`src/rtl/regfile_sb.sv`:
```
// regfile_sb -- parametrised register file with PC and pending-write scoreboard.
//
// Holds 2**ADDR_W registers of WIDTH bits. Register 0 always reads zero and
// ignores writes and locks. The top register is the program counter: it can
// be written like any other register, or advanced by PC_INC via incr_pc
// (an explicit write to the PC wins over the increment). Each register has a
// pending bit that lock_en sets and a write clears, so decode can stall on
// operands whose producer has not written back yet.
//
// Ports:
//   clk, reset_n          clock; synchronous active-low reset
//   regr0s / regr1s       read selects
//   regr0 / regr1         combinational read data
//   regr0_busy/regr1_busy pending bit of the selected register
//   we, regws, regw       write enable, select, data
//   lock_en, lock_sel     mark a register as pending
//   incr_pc               add PC_INC to the PC
//   pc                    registered PC contents (never bypassed)
//
// There is no FSM; state is the register array (PC included) and pend.

module regfile_sb #(
    parameter int                WIDTH    = 16,
    parameter int                ADDR_W   = 3,
    parameter logic [WIDTH-1:0]  PC_INC   = 2,
    parameter logic [WIDTH-1:0]  PC_RESET = '0,
    parameter bit                BYPASS   = 1'b1
) (
    input  logic              clk,
    input  logic              reset_n,
    input  logic [ADDR_W-1:0] regr0s,
    input  logic [ADDR_W-1:0] regr1s,
    output logic [WIDTH-1:0]  regr0,
    output logic [WIDTH-1:0]  regr1,
    output logic              regr0_busy,
    output logic              regr1_busy,
    input  logic              we,
    input  logic [ADDR_W-1:0] regws,
    input  logic [WIDTH-1:0]  regw,
    input  logic              lock_en,
    input  logic [ADDR_W-1:0] lock_sel,
    input  logic              incr_pc,
    output logic [WIDTH-1:0]  pc
);

    localparam int                N      = 2 ** ADDR_W;
    localparam logic [ADDR_W-1:0] PC_SEL = '1;

    logic [WIDTH-1:0] regs [N];
    logic [N-1:0]     pend;
    logic [N-1:0]     pend_next;
    logic             pc_written;
    logic             byp0;
    logic             byp1;

    assign pc_written = we && (regws == PC_SEL);

    // Clear from a write is applied before the set from a lock, so a lock
    // and write to the same register leave it pending (new producer issued).
    always_comb begin
        pend_next = pend;
        if (we) begin
            pend_next[regws] = 1'b0;
        end
        if (lock_en) begin
            pend_next[lock_sel] = 1'b1;
        end
        pend_next[0] = 1'b0;
    end

    always_ff @(posedge clk) begin
        if (!reset_n) begin
            for (int i = 0; i < N; i++) begin
                regs[i] <= '0;
            end
            regs[N-1] <= PC_RESET;
            pend      <= '0;
        end else begin
            // Increment first; a same-cycle PC write below overrides it.
            if (incr_pc && !pc_written) begin
                regs[N-1] <= regs[N-1] + PC_INC;
            end
            if (we && (regws != '0)) begin
                regs[regws] <= regw;
            end
            pend <= pend_next;
        end
    end

    // Bypass forwards only the write port; the incr_pc path is never forwarded.
    assign byp0 = BYPASS && we && (regws == regr0s) && (regr0s != '0);
    assign byp1 = BYPASS && we && (regws == regr1s) && (regr1s != '0);

    always_comb begin
        if (byp0) begin
            regr0 = regw;
        end else if (regr0s == '0) begin
            regr0 = '0;
        end else begin
            regr0 = regs[regr0s];
        end
    end

    always_comb begin
        if (byp1) begin
            regr1 = regw;
        end else if (regr1s == '0) begin
            regr1 = '0;
        end else begin
            regr1 = regs[regr1s];
        end
    end

    assign regr0_busy = pend[regr0s] && !byp0;
    assign regr1_busy = pend[regr1s] && !byp1;
    assign pc         = regs[N-1];

endmodule

```
`config.mk`:
```
export PLATFORM = asap7
export DESIGN_NAME = regfile_sb
export DESIGN_NICKNAME = d
export VERILOG_FILES = /design/src/rtl/regfile_sb.sv
export SDC_FILE = /design/constraint.sdc
export NUM_CORES = 1
export LEC_CHECK = 0
export BUFFER_PORTS_ARGS = -buffer_cell BUFx2_ASAP7_75t_R
export CAP_MARGIN = 10
export CORE_UTILIZATION = 38
export CORNER = BC
export DETAILED_ROUTE_END_ITERATION = 10
export GPL_TIMING_DRIVEN = 0
export HOLD_SLACK_MARGIN = 12.0
export PLACE_DENSITY = 0.56
export SYNTH_ARGS = -nofsm -noshare
export SYNTH_HDL_FRONTEND = slang
export SYNTH_SLANG_ARGS = --single-unit
export TNS_END_PERCENT = 20
```
`constraint.sdc`:
```
# times in ps, capacitances in fF
create_clock -name clk -period 240 [get_ports clk]
set_clock_uncertainty 5 [all_clocks]
set_input_delay 12 -clock clk [delete_from_list [all_inputs] [get_ports clk]]
set_output_delay 12 -clock clk [all_outputs]
set_load 2 [all_outputs]
```
Word level (Yosys, flattened, before mapping)
Memories as Yosys holds them, arrays and structs flattened.
Index checks and enable logic that the tools add are counted.
{"block": "totals", "inputBits": 33, "register_bits": 8, "ramBits": 128, "word_cells": 64, "mem_count": 1, "output_inout_bits": 50}
{"name": "regs", "words": 8, "word_bits": 16, "rd": 3, "rd_ports_with_merged_regs": 0, "wr": 8, "line_no": "49", "rtl": "logic [WIDTH-1:0] regs [N];"}
{"block": "classes", "n_mux": 26, "n_eq_ne": 3, "bitwise_logic": 5, "reduce_logical": 20, "addsub": 1, "magnitude_cmp": 6}
{"operator": "2-to-1 mux 16 bit", "n": 7}
{"operator": "adder 16 x 2 -> 16 bit (second input constant)", "n": 1}
{"operator": "less-than comparator 3 x 4 -> 1 bit (second input constant)", "n": 4}
{"operator": "2-to-1 mux 8 bit", "n": 2}
{"operator": "OR reduction 16 bit", "n": 1}
{"operator": "2-to-1 mux 1 bit", "n": 12}
{"operator": "logical AND 1 bit", "n": 11}
{"operator": "nonzero test 3 bit", "n": 3}
{"operator": "AND 8 bit", "n": 1}
{"operator": "inverter 8 bit", "n": 1}
{"operator": "OR 8 bit", "n": 1}
{"operator": "binary-select mux 1 bit (select 3 bit)", "n": 2}
{"operator": "demux 1 bit (select 3 bit)", "n": 2}
{"operator": "equality test 3 bit", "n": 2}
{"operator": ">= comparator 3 x 1 -> 1 bit (second input constant)", "n": 2}
{"operator": "logical NOT 3 bit", "n": 2}
{"operator": "equality test 3 bit (second input constant)", "n": 1}
{"operator": "logical NOT 1 bit", "n": 3}
{"operator": "2-to-1 mux 3 bit", "n": 1}
{"operator": "OR 1 bit", "n": 2}

Depth between registers and ports, before layout
Gate-level depths: netlist of the first run.
{"block": "depth", "ltp_word": 9, "depth_mapped": 8, "depth_no_buf": 5}

Least setup slack after synthesis of the first run
No wires, ideal clock.
{"block": "synth_path", "kind": "register to register", "startpoint": "mem regs[7][4]", "endpoint": "mem regs[7][13]", "arrival_time_ps": 201.2, "path_slack_ps": 20.7, "period_less_slack_ps": 219.3, "stages_incl_launch_ff": 6, "path_buffers": 0, "setup_ps": 13.1, "required_ps": 221.9, "cell_sequence": "DFFHQNx1 OR5x1 OR4x2 OR5x1 AO21x1 AOI22x1"}
{"element": "from (decl)", "line_no": "49"}

==> flow_summary.yaml, run 1 <==
power:
  power.density_nw_per_um2: 17400
  pwr-share-clk_pct: 47.6
  pwr-share-comb_pct: 17.5
  p_int_w: 0.00169
  switching_share_pct: 25.6
  finalPower_w: 0.00227
  power_frac_seq_pct: 34.8
  p_switching_w: 0.000580
  irDropWorstVdd_mv: 8.42
  power_leakage_nw: 80.6
setup_path:
  crit_chain: "OR5x2 -> OR4x2 -> OR5x1 -> AO21x1 -> AOI22x1"
  end_kind: "flip-flop"
  slowest_delay_ps: 52
  cpMaxStageDelayCell: "DFFHQNx2"
  cp-startpoint: "regs[7][3]"
  cp.arrival_ps: 280
  reg2reg_from: "regs[7][3]"
  start_kind: "flip-flop"
  crit_family: "simple AND/OR/NAND/NOR gates"
  worst-setup-path-type: "flip-flop to flip-flop"
  required_ps: 284
  cp_num_buf_inv: 0
  crit_fanout: 7
floorplan:
  die_w_um: 18.7
  placementRows: 61
  ios: 83
  die-area_sq_um: 348
  start_util_pct: 38.6
  coreArea_sq_um: 273
  die_y_um: 18.7
status:
  status: "complete, no violations"
global_routing:
  grt_pass1_wl_um: 4780
  grt_max_degree: 17
  grt_pass1_vias: 8492
  grt_overflow: 0
  grt_use_total_pct: 11.3
cts:
  cts_buffers: 17
  clk_pin_slew_worst_paths_ps: 13
  clockRootBuffer: "BUFx4"
  clock_sinks: 119
  ctsLongestPathBuffers: 2
  cts_tree: "done"
  insertion_delay_ps: 66
  htreeDepth: 4
finish:
  nNetsFinal: 1128
  design_area_sq_um: 130
  nFillCells: 1514
  drive_gt1_share_pct: 39.0
  syn_to_final_growth_pct: 23.5
  antennaDiodeCount: 0
  multiInputGateArea_sq_um: 58.8
  seq_area_sq_um: 34.8
  stdcell_count: 1229
sta:
  setup_violations: 0
  timing.hold.ws_ps: 14.2
  slew_violations: 0
  slew_headroom_pct: 77.7
  hold_viol: 0
  tns_ps: 0
  fmax_ghz: 4.23
  min_period_over_period_pct: 98.4
  rsz0062_at_grt: "yes"
  worstMarginPinSlew_ps: 71.3
  fin_crit_ps: 236
min_path:
  min_path_type: "input port to flip-flop"
  min-delay-start: "we"
yosys:
  yosys_warnings: 1
  postSynth.asyncResetShare_pct: 0
  synth_common_cells: "132 x INVx1, 119 x DFFHQNx1, 105 x NAND2x1, 87 x OA211x2, 83 x AO22x1"
  ys_ff_latch: 119
  synth_fp_nets: 910
  synth_top_area_share_pct: 32.9
  synthCells: 877
  syn_area_per_cell_sq_um: 0.120
  ys_top_cells_by_area: "DFFHQNx1 33%, AO22x1 10%, OA211x2 9.6%"
  synthesis.area_sq_um: 105
  ys.flop_type: "DFFHQNx1"
  synth_top_area_cell: "DFFHQNx1"
  yosysMostFrequentCell: "INVx1"
  ys_seq_area_share_pct: 32.9
  synth.distinct_cells: 29
place:
  gp_congestion: 0.589
  port_buffers: 73
  place_area_sq_um: 114
  place_hpwl_um: 2310
  place_inst: 1072
routing:
  avgViaCountPerCell: 7.80
  dr.max_layer_used: "M5"
  wl_per_cell_um: 2.68
  m2Wirelength_um: 1290
  drt_pass1_iterations: 4
  postRouteWirelength_um: 3290
  drtIter0Drc: 288
  drc: 0
  vias: 9589
  wl_m4_um: 290
  m3_length_um: 1640
  ant_nets: 0
run:
  maxCapViolCount: 0
-- kinds of logic after synthesis --
group / count (synthesis) / synth area share, %
buffers and inverters: 215 / 11.3
AND/OR/NAND/NOR: 213 / 18.0
AO/OA/AOI/OAI: 328 / 37.4
XOR/XNOR: 2 / 0.304
flip-flops: 119 / 32.9
-- through the flow --
stage	setup WS (ps)	utilization, %
finish	3.77	47.7
CTS	1.48	47.6
global placement	8.64	41.9
floorplan	20.7	-
detailed placement	7.62	41.9
global route	-1.76	47.7
-- state kept, by name (all words and copies together) (netlist names) --
register and flops:
regs 112, pend 7
-- repair_timing --
action                     4_1_cts  5_1_grt
setup buffers                    0        1
hold buffers                   125        0
gates resized for setup          0       14
setup endpoints to repair        0       23
hold endpoints to repair       119        0
-- layout by cell type, fill, tap and decap left out, types with 2 or more instances in the layout --
master	count
BUFx3	9
AO22x1	83
BUFx6f	2
XOR2x2	2
DFFHQNx1	115
BUFx2	272
AOI22x1	8
NAND2x1	105
OA21x2	17
INVx3	3
BUFx12	3
OA211x2	87
OR5x1	3
AOI221x1	2
OAI22x1	2
AO32x1	36
AO21x1	45
AOI21x1	3
AO221x1	36
AND5x1	4
AND3x1	3
DFFHQNx2	4
OAI21x1	8
AND4x1	6
BUFx24	4
BUFx10	16
INVx1	132
AND2x2	5
OR3x1	46
NOR2x1	37
-- final cells by class --
type                    count  area share, %
repair buffers            199           11.2
flip-flops and latches    119           26.7
multi-input cells         543           45.2
well taps                 122           2.73
inverters                 132           4.44
clock inverters             5          0.336
clock buffers              26           4.62
plain buffers              83           4.82
-- per-layer routing --
layer  global-route usage [%]  up-vias
M4                       2.66       80
M7                          0        -
M1                          -     3610
M6                          0        0
M2                       25.9     5287
M5                       2.17        0
M3                       24.1      612
-- path summary, 6_finish.rpt --
| kind | end | slack (ps) | depth (start not counted) |
|---|---|---|---|
| worst max-delay path | regs[7][13] | 4 | 5 |
| worst min register to register | regs[7][13] | 43 | 1 |
| worst max register to register | regs[7][13] | 4 | 5 |
| worst min-delay path | regs[3][3] | 14 | 5 |
-- power by group through the flow --
| stage | Combinational, W | Sequential, W | Clock (W) |
|---|---|---|---|
| finish | 0.000398 | 0.000790 | 0.00108 |
| global route | 0.000413 | 0.000791 | 0.00111 |
| CTS | 0.000394 | 0.000791 | 0.00108 |
| detailed placement | 0.000353 | 0.000813 | 0 |
| global placement | 0.000353 | 0.000813 | 0 |
| floorplan | 0.000255 | 0.000812 | 0 |
-- worst register-to-register path: stages, from the launching register on --
cell and delay [ps]:
DFFHQNx2 52, OR5x2 51, OR4x2 45, OR5x1 38
AO21x1 19, AOI22x1 10
Power figures use the tool's default switching activity.
==> inputs of run 2 (changes only) <==
Settings changed: ABC_AREA from default to 1.
==> run 2 against run 1 <==
Critical path type is now flip-flop to primary output. Via count increased by 3.5%. Clock-buffer cell count decreased by 5. Fmax increased by 1.9%. Design area increased by 10%.
==> flow_summary.yaml, run 2 <==
sta:
  slew_headroom_pct: 80.1
  fin_crit_ps: 232
  rsz0062_at_grt: "no"
  worstMarginPinSlew_ps: 63.6
  min_period_over_period_pct: 96.6
  slew_violations: 0
  setup_violations: 0
  tns_ps: 0
  fmax_ghz: 4.31
  hold_viol: 0
yosys:
  yosysMostFrequentCell: "NAND2x1"
  ys_seq_area_share_pct: 29.5
  yosys_warnings: 1
  ys_top_cells_by_area: "DFFHQNx1 29%, NAND2x1 11%, OAI21x1 9.6%"
  ys_ff_latch: 119
  synth_fp_nets: 999
  synth_common_cells: "150 x NAND2x1, 129 x INVx1, 119 x DFFHQNx1, 97 x OAI21x1, 91 x OA21x2"
  synth.distinct_cells: 32
  synthesis.area_sq_um: 118
  syn_area_per_cell_sq_um: 0.122
  ys.flop_type: "DFFHQNx1"
  postSynth.asyncResetShare_pct: 0
  synthCells: 966
  synth_top_area_share_pct: 29.5
  synth_top_area_cell: "DFFHQNx1"
cts:
  cts_buffers: 17
  post-cts-setup-buffer-count: 0
  clockRootBuffer: "BUFx4"
  clk_pin_slew_worst_paths_ps: 12
  clock_sinks: 119
  htreeDepth: 4
  ctsLongestPathBuffers: 2
  insertion_delay_ps: 63
  cts_tree: "done"
min_path:
  min_path_type: "input port to flip-flop"
finish:
  drive_gt1_share_pct: 38.1
  final_core_util_pct: 47.3
  mostFrequentLayoutCells: "258 x BUFx2, 150 x NAND2x1, 123 x INVx1, 118 x DFFHQNx1, 97 x OAI21x1"
  final_common_cell: "BUFx2"
  reg_top3: "regs (112), pend (7)"
  largest_register_ffs: 112
  syn_to_final_growth_pct: 21.9
  nNetsFinal: 1244
  antennaDiodeCount: 0
  largest_register: "regs"
power:
  finalPower_w: 0.00218
  irDropWorstVdd_mv: 5.96
  power_leakage_nw: 90.0
  power.density_nw_per_um2: 15200
status:
  status: "complete, no violations"
routing:
  postRouteWirelength_um: 3640
  wl_per_cell_um: 2.69
  ant_nets: 0
  avgViaCountPerCell: 7.34
  drt_pass1_iterations: 4
  vias: 9925
  drtIter0Drc: 145
  drc: 0
setup_path:
  cpMaxStageDelayCell: "DFFHQNx1"
  required_ps: 223
  slowest_delay_ps: 40
  crit_family: "compound AO/OA/AOI/OAI gates"
  crit_fanout: 6
  cp.arrival_ps: 215
  worst-setup-path-type: "flip-flop to primary output"
  crit_chain: "INVx1 -> OA21x2 -> OAI21x1 -> NAND2x1 -> AOI21x1 -> OAI21x1 -> BUFx2"
  cp_num_buf_inv: 2
  start_kind: "flip-flop"
  crit_top_cell: "OAI21x1"
  end_kind: "primary output"
run:
  maxCapViolCount: 0
floorplan:
  die_w_um: 19.6
  die_y_um: 19.6
  start_util_pct: 38.8
  ios: 83
  placementRows: 64
  coreArea_sq_um: 303
  die-area_sq_um: 384
global_routing:
  grt_pass1_wl_um: 5330
  grt_max_degree: 17
  grt_overflow: 0
  grt_use_total_pct: 11.6
  grt_pass1_vias: 8831
place:
  gp_congestion: 0.606
  port_buffers: 79
  place_hpwl_um: 2650
## run 2: changes by cell type after synthesis, moves of 14 or more
cell / delta
BUFx2: -49
AOI21x1: +54
AO22x1: -49
OAI21x1: +89
BUFx3: +14
OAI22x1: +62
AO221x1: -36
AOI22x1: +17
OA211x2: -87
AO32x1: -34
OR3x1: -45
NAND2x1: +45
OA21x2: +74
## run 2: logic make-up (layout without fill, tap and decap cells)
group	after synthesis	count (layout)	share of synthesized area (%)
buffers and inverters	201	459	10.5
AND/OR/NAND/NOR	230	230	17.8
XOR/XNOR	9	9	1.23
flip-flops	119	119	29.5
AO/OA/AOI/OAI	407	407	40.9
## run 2: per-layer routing
layer	wire length (um)	global-route usage, %
M7	0	0
M6	0	0
M5	61	1.88
M4	367	3.65
M3	1680	22.5
M2	1530	28.4
## run 2: power by group
part	switching [W]	leakage, nW	internal, W	total (W)
clock network	0.000380	5.01	0.000546	0.000925
logic	0.000270	65.4	0.000192	0.000462
registers	0.0000176	19.6	0.000776	0.000794
total	0.000667	90.0	0.00151	0.00218
## run 2: cell type report
type / count / area (sq um)
sequential: 119 / 34.7
inverter: 138 / 6.30
clock inverter: 11 / 1.04
buffer: 63 / 6.21
tap: 128 / 3.73
timing repair buffer: 226 / 16.5
fill: 1674 / 160
clock buffer: 21 / 4.39
multi-input combinational: 646 / 70.6
## run 2: worst min-delay path: cells and delay by family
family / cells / cell delay (ps)
buffers and inverters: 5 / 68
AO/OA/AOI/OAI: 1 / 17
## run 2: what timing repair did
action,4_1_cts,5_1_grt
pin swaps,0,0
endpoints found under the hold margin,119,0
hold buffers,147,0
resized for setup,1,7
endpoints found under the setup margin,1,7
## run 2: path summary, 6_finish.rpt
kind | startpoint | to | slack (ps) | depth (start not counted)
worst min-delay path | regw[9] | regs[3][9] | 18 | 6
worst min register to register | regs[6][15] | regs[6][15] | 29 | 1
worst max-delay path | regs[7][12] | regr1[12] | 8 | 7
worst max register to register | regs[7][1] | regs[7][6] | 36 | 9
## run 2: metrics by stage
stage | hold WS [ps] | cells | worst slack, ps | area (sq um)
after floorplan | 9.01 | 966 | 57.7 | 118
after global routing | 18.0 | 1352 | 0.334 | 143
after global placement | 28.5 | 1173 | 33.9 | 127
after CTS | 17.2 | 1352 | 2.36 | 143
after detailed placement | 28.5 | 1173 | 33.9 | 127
final | 18.5 | 1352 | 8.21 | 143
==> inputs of run 3 (changes only) <==
Settings changed: MAX_ROUTING_LAYER from default to M5.
==> run 3 against run 2 <==
Register-to-register slack barely moved. Worst hold slack gained 0.76 ps. Largest power group unchanged. Sequential power is essentially flat. Clock-buffer cell count unchanged. Via count fell by 0.84%. Fmax fell by 0.13%. Combinational power about the same. Non-clock buffer count unchanged.
==> flow_summary.yaml, run 3 (synthesized netlist as in run 2, its figures left out) <==
run:
  maxCapViolCount: 0
place:
  gp_congestion: 0.685
  place_hpwl_um: 2650
  port_buffers: 79
finish:
  antennaDiodeCount: 0
  mostFrequentLayoutCells: "258 x BUFx2, 150 x NAND2x1, 123 x INVx1, 118 x DFFHQNx1, 97 x OAI21x1"
  drive_gt1_share_pct: 38.1
  syn_to_final_growth_pct: 21.9
  final_common_cell: "BUFx2"
  nNetsFinal: 1244
  multiInputGateArea_sq_um: 70.6
  largest_register: "regs"
  reg_top3: "regs (112), pend (7)"
  seq_area_sq_um: 34.7
  nFillCells: 1674
  largest_register_ffs: 112
setup_path:
  crit_family: "compound AO/OA/AOI/OAI gates"
  required_ps: 223
  cpMaxStageDelayCell: "DFFHQNx1"
  reg2reg_from: "regs[7][1]"
  worst-setup-path-type: "flip-flop to primary output"
  end_kind: "primary output"
  crit_top_cell: "OAI21x1"
  crit_fanout: 6
  cp-startpoint: "regs[7][12]"
  crit_chain: "INVx1 -> OA21x2 -> OAI21x1 -> NAND2x1 -> AOI21x1 -> OAI21x1 -> BUFx2"
  start_kind: "flip-flop"
  cp_num_buf_inv: 2
  slowest_delay_ps: 40
  cp.arrival_ps: 215
power:
  power.density_nw_per_um2: 15200
  power_leakage_nw: 90.0
  irDropWorstVdd_mv: 5.95
routing:
  drt_pass1_iterations: 4
  wl_per_cell_um: 2.70
  postRouteWirelength_um: 3650
  avgViaCountPerCell: 7.28
  drtIter0Drc: 128
  drc: 0
  ant_nets: 0
  vias: 9842
sta:
  worstMarginPinSlew_ps: 63.7
  fmax_ghz: 4.31
  rsz0062_at_grt: "no"
  min_period_over_period_pct: 96.7
  slew_headroom_pct: 80.1
  timing.hold.ws_ps: 19.2
  slew_violations: 0
  fin_crit_ps: 232
  hold_viol: 0
  setup_violations: 0
  tns_ps: 0
floorplan:
  placementRows: 64
  ios: 83
  start_util_pct: 38.8
  die_w_um: 19.6
  die_y_um: 19.6
  die-area_sq_um: 384
  coreArea_sq_um: 303
cts:
  clockRootBuffer: "BUFx4"
  htreeDepth: 4
  clock_sinks: 119
  clk_pin_slew_worst_paths_ps: 13
  post-cts-setup-buffer-count: 0
  insertion_delay_ps: 63
  ctsLongestPathBuffers: 2
  cts_buffers: 17
  cts_tree: "done"
global_routing:
  grt_pass1_wl_um: 5340
  grt_use_total_pct: 15.1
  grt_pass1_vias: 8797
  grt_max_degree: 17
  grt_overflow: 0
min_path:
  min-delay-start: "we"
  min_path_type: "input port to flip-flop"
status:
  status: "complete, no violations"
==> run 3: cell counts in the layout (fill, tap and decap cells not counted) <==
Identical to the previous run, type by type.
==> run 3: per-layer routing <==
| layer | GRT usage (%) | wire length [um] |
|---|---|---|
| M7 | - | 0 |
| M6 | - | 0 |
| M5 | 1.84 | 57 |
| M4 | 2.59 | 315 |
| M3 | 22.6 | 1700 |
| M2 | 29.4 | 1580 |
==> run 3: what timing repair did <==
action	in CTS	in global routing
hold endpoints to repair	119	0
setup endpoints to repair	1	7
cloned	0	0
gates resized for setup	1	7
hold buffers	147	0
==> run 3: layout make-up <==
class	instances	share of cell area (%)
buffer	63	4.33
clock buffer	21	3.06
clock inverter	11	0.722
inverter	138	4.39
multi-input combinational	646	49.2
sequential	119	24.2
tap	128	2.60
timing repair buffer	226	11.5
==> run 3: power breakdown <==
part	internal (W)	switching (W)
Sequential	0.000776	0.0000177
Clock	0.000546	0.000378
Combinational	0.000192	0.000271
==> run 3: path summary, 6_finish.rpt <==
check	end	slack (ps)	cells past startpoint
worst max-delay path	regr1[12]	8	7
worst min-delay path	regs[2][0]	19	7
worst max register to register	regs[7][6]	37	9
worst min register to register	regs[6][6]	29	1
==> run 3: worst reg2reg max path: stages (launching register included) <==
cell and delay (ps):
DFFHQNx1 46, NOR2x1 22, NAND2x2 25, NOR2x1 26
AOI21x1 12, BUFx2 16, NAND2x1 6, BUFx2 14
AOI22x1 9, BUFx2 15
==> run 3: stage by stage <==
step | area (sq um) | instances | utilization, % | power [W] | setup WS, ps
2_1_floorplan | 118 | 966 | - | 0.00113 | 57.7
3_3_place_gp | 127 | 1173 | 41.9 | 0.00123 | 33.8
6_report | 143 | 1352 | 47.3 | 0.00218 | 7.89
3_5_place_dp | 127 | 1173 | 41.9 | 0.00123 | 33.8
5_1_grt | 143 | 1352 | 47.3 | 0.00223 | 0.387
4_1_cts | 143 | 1352 | 47.3 | 0.00218 | 2.28
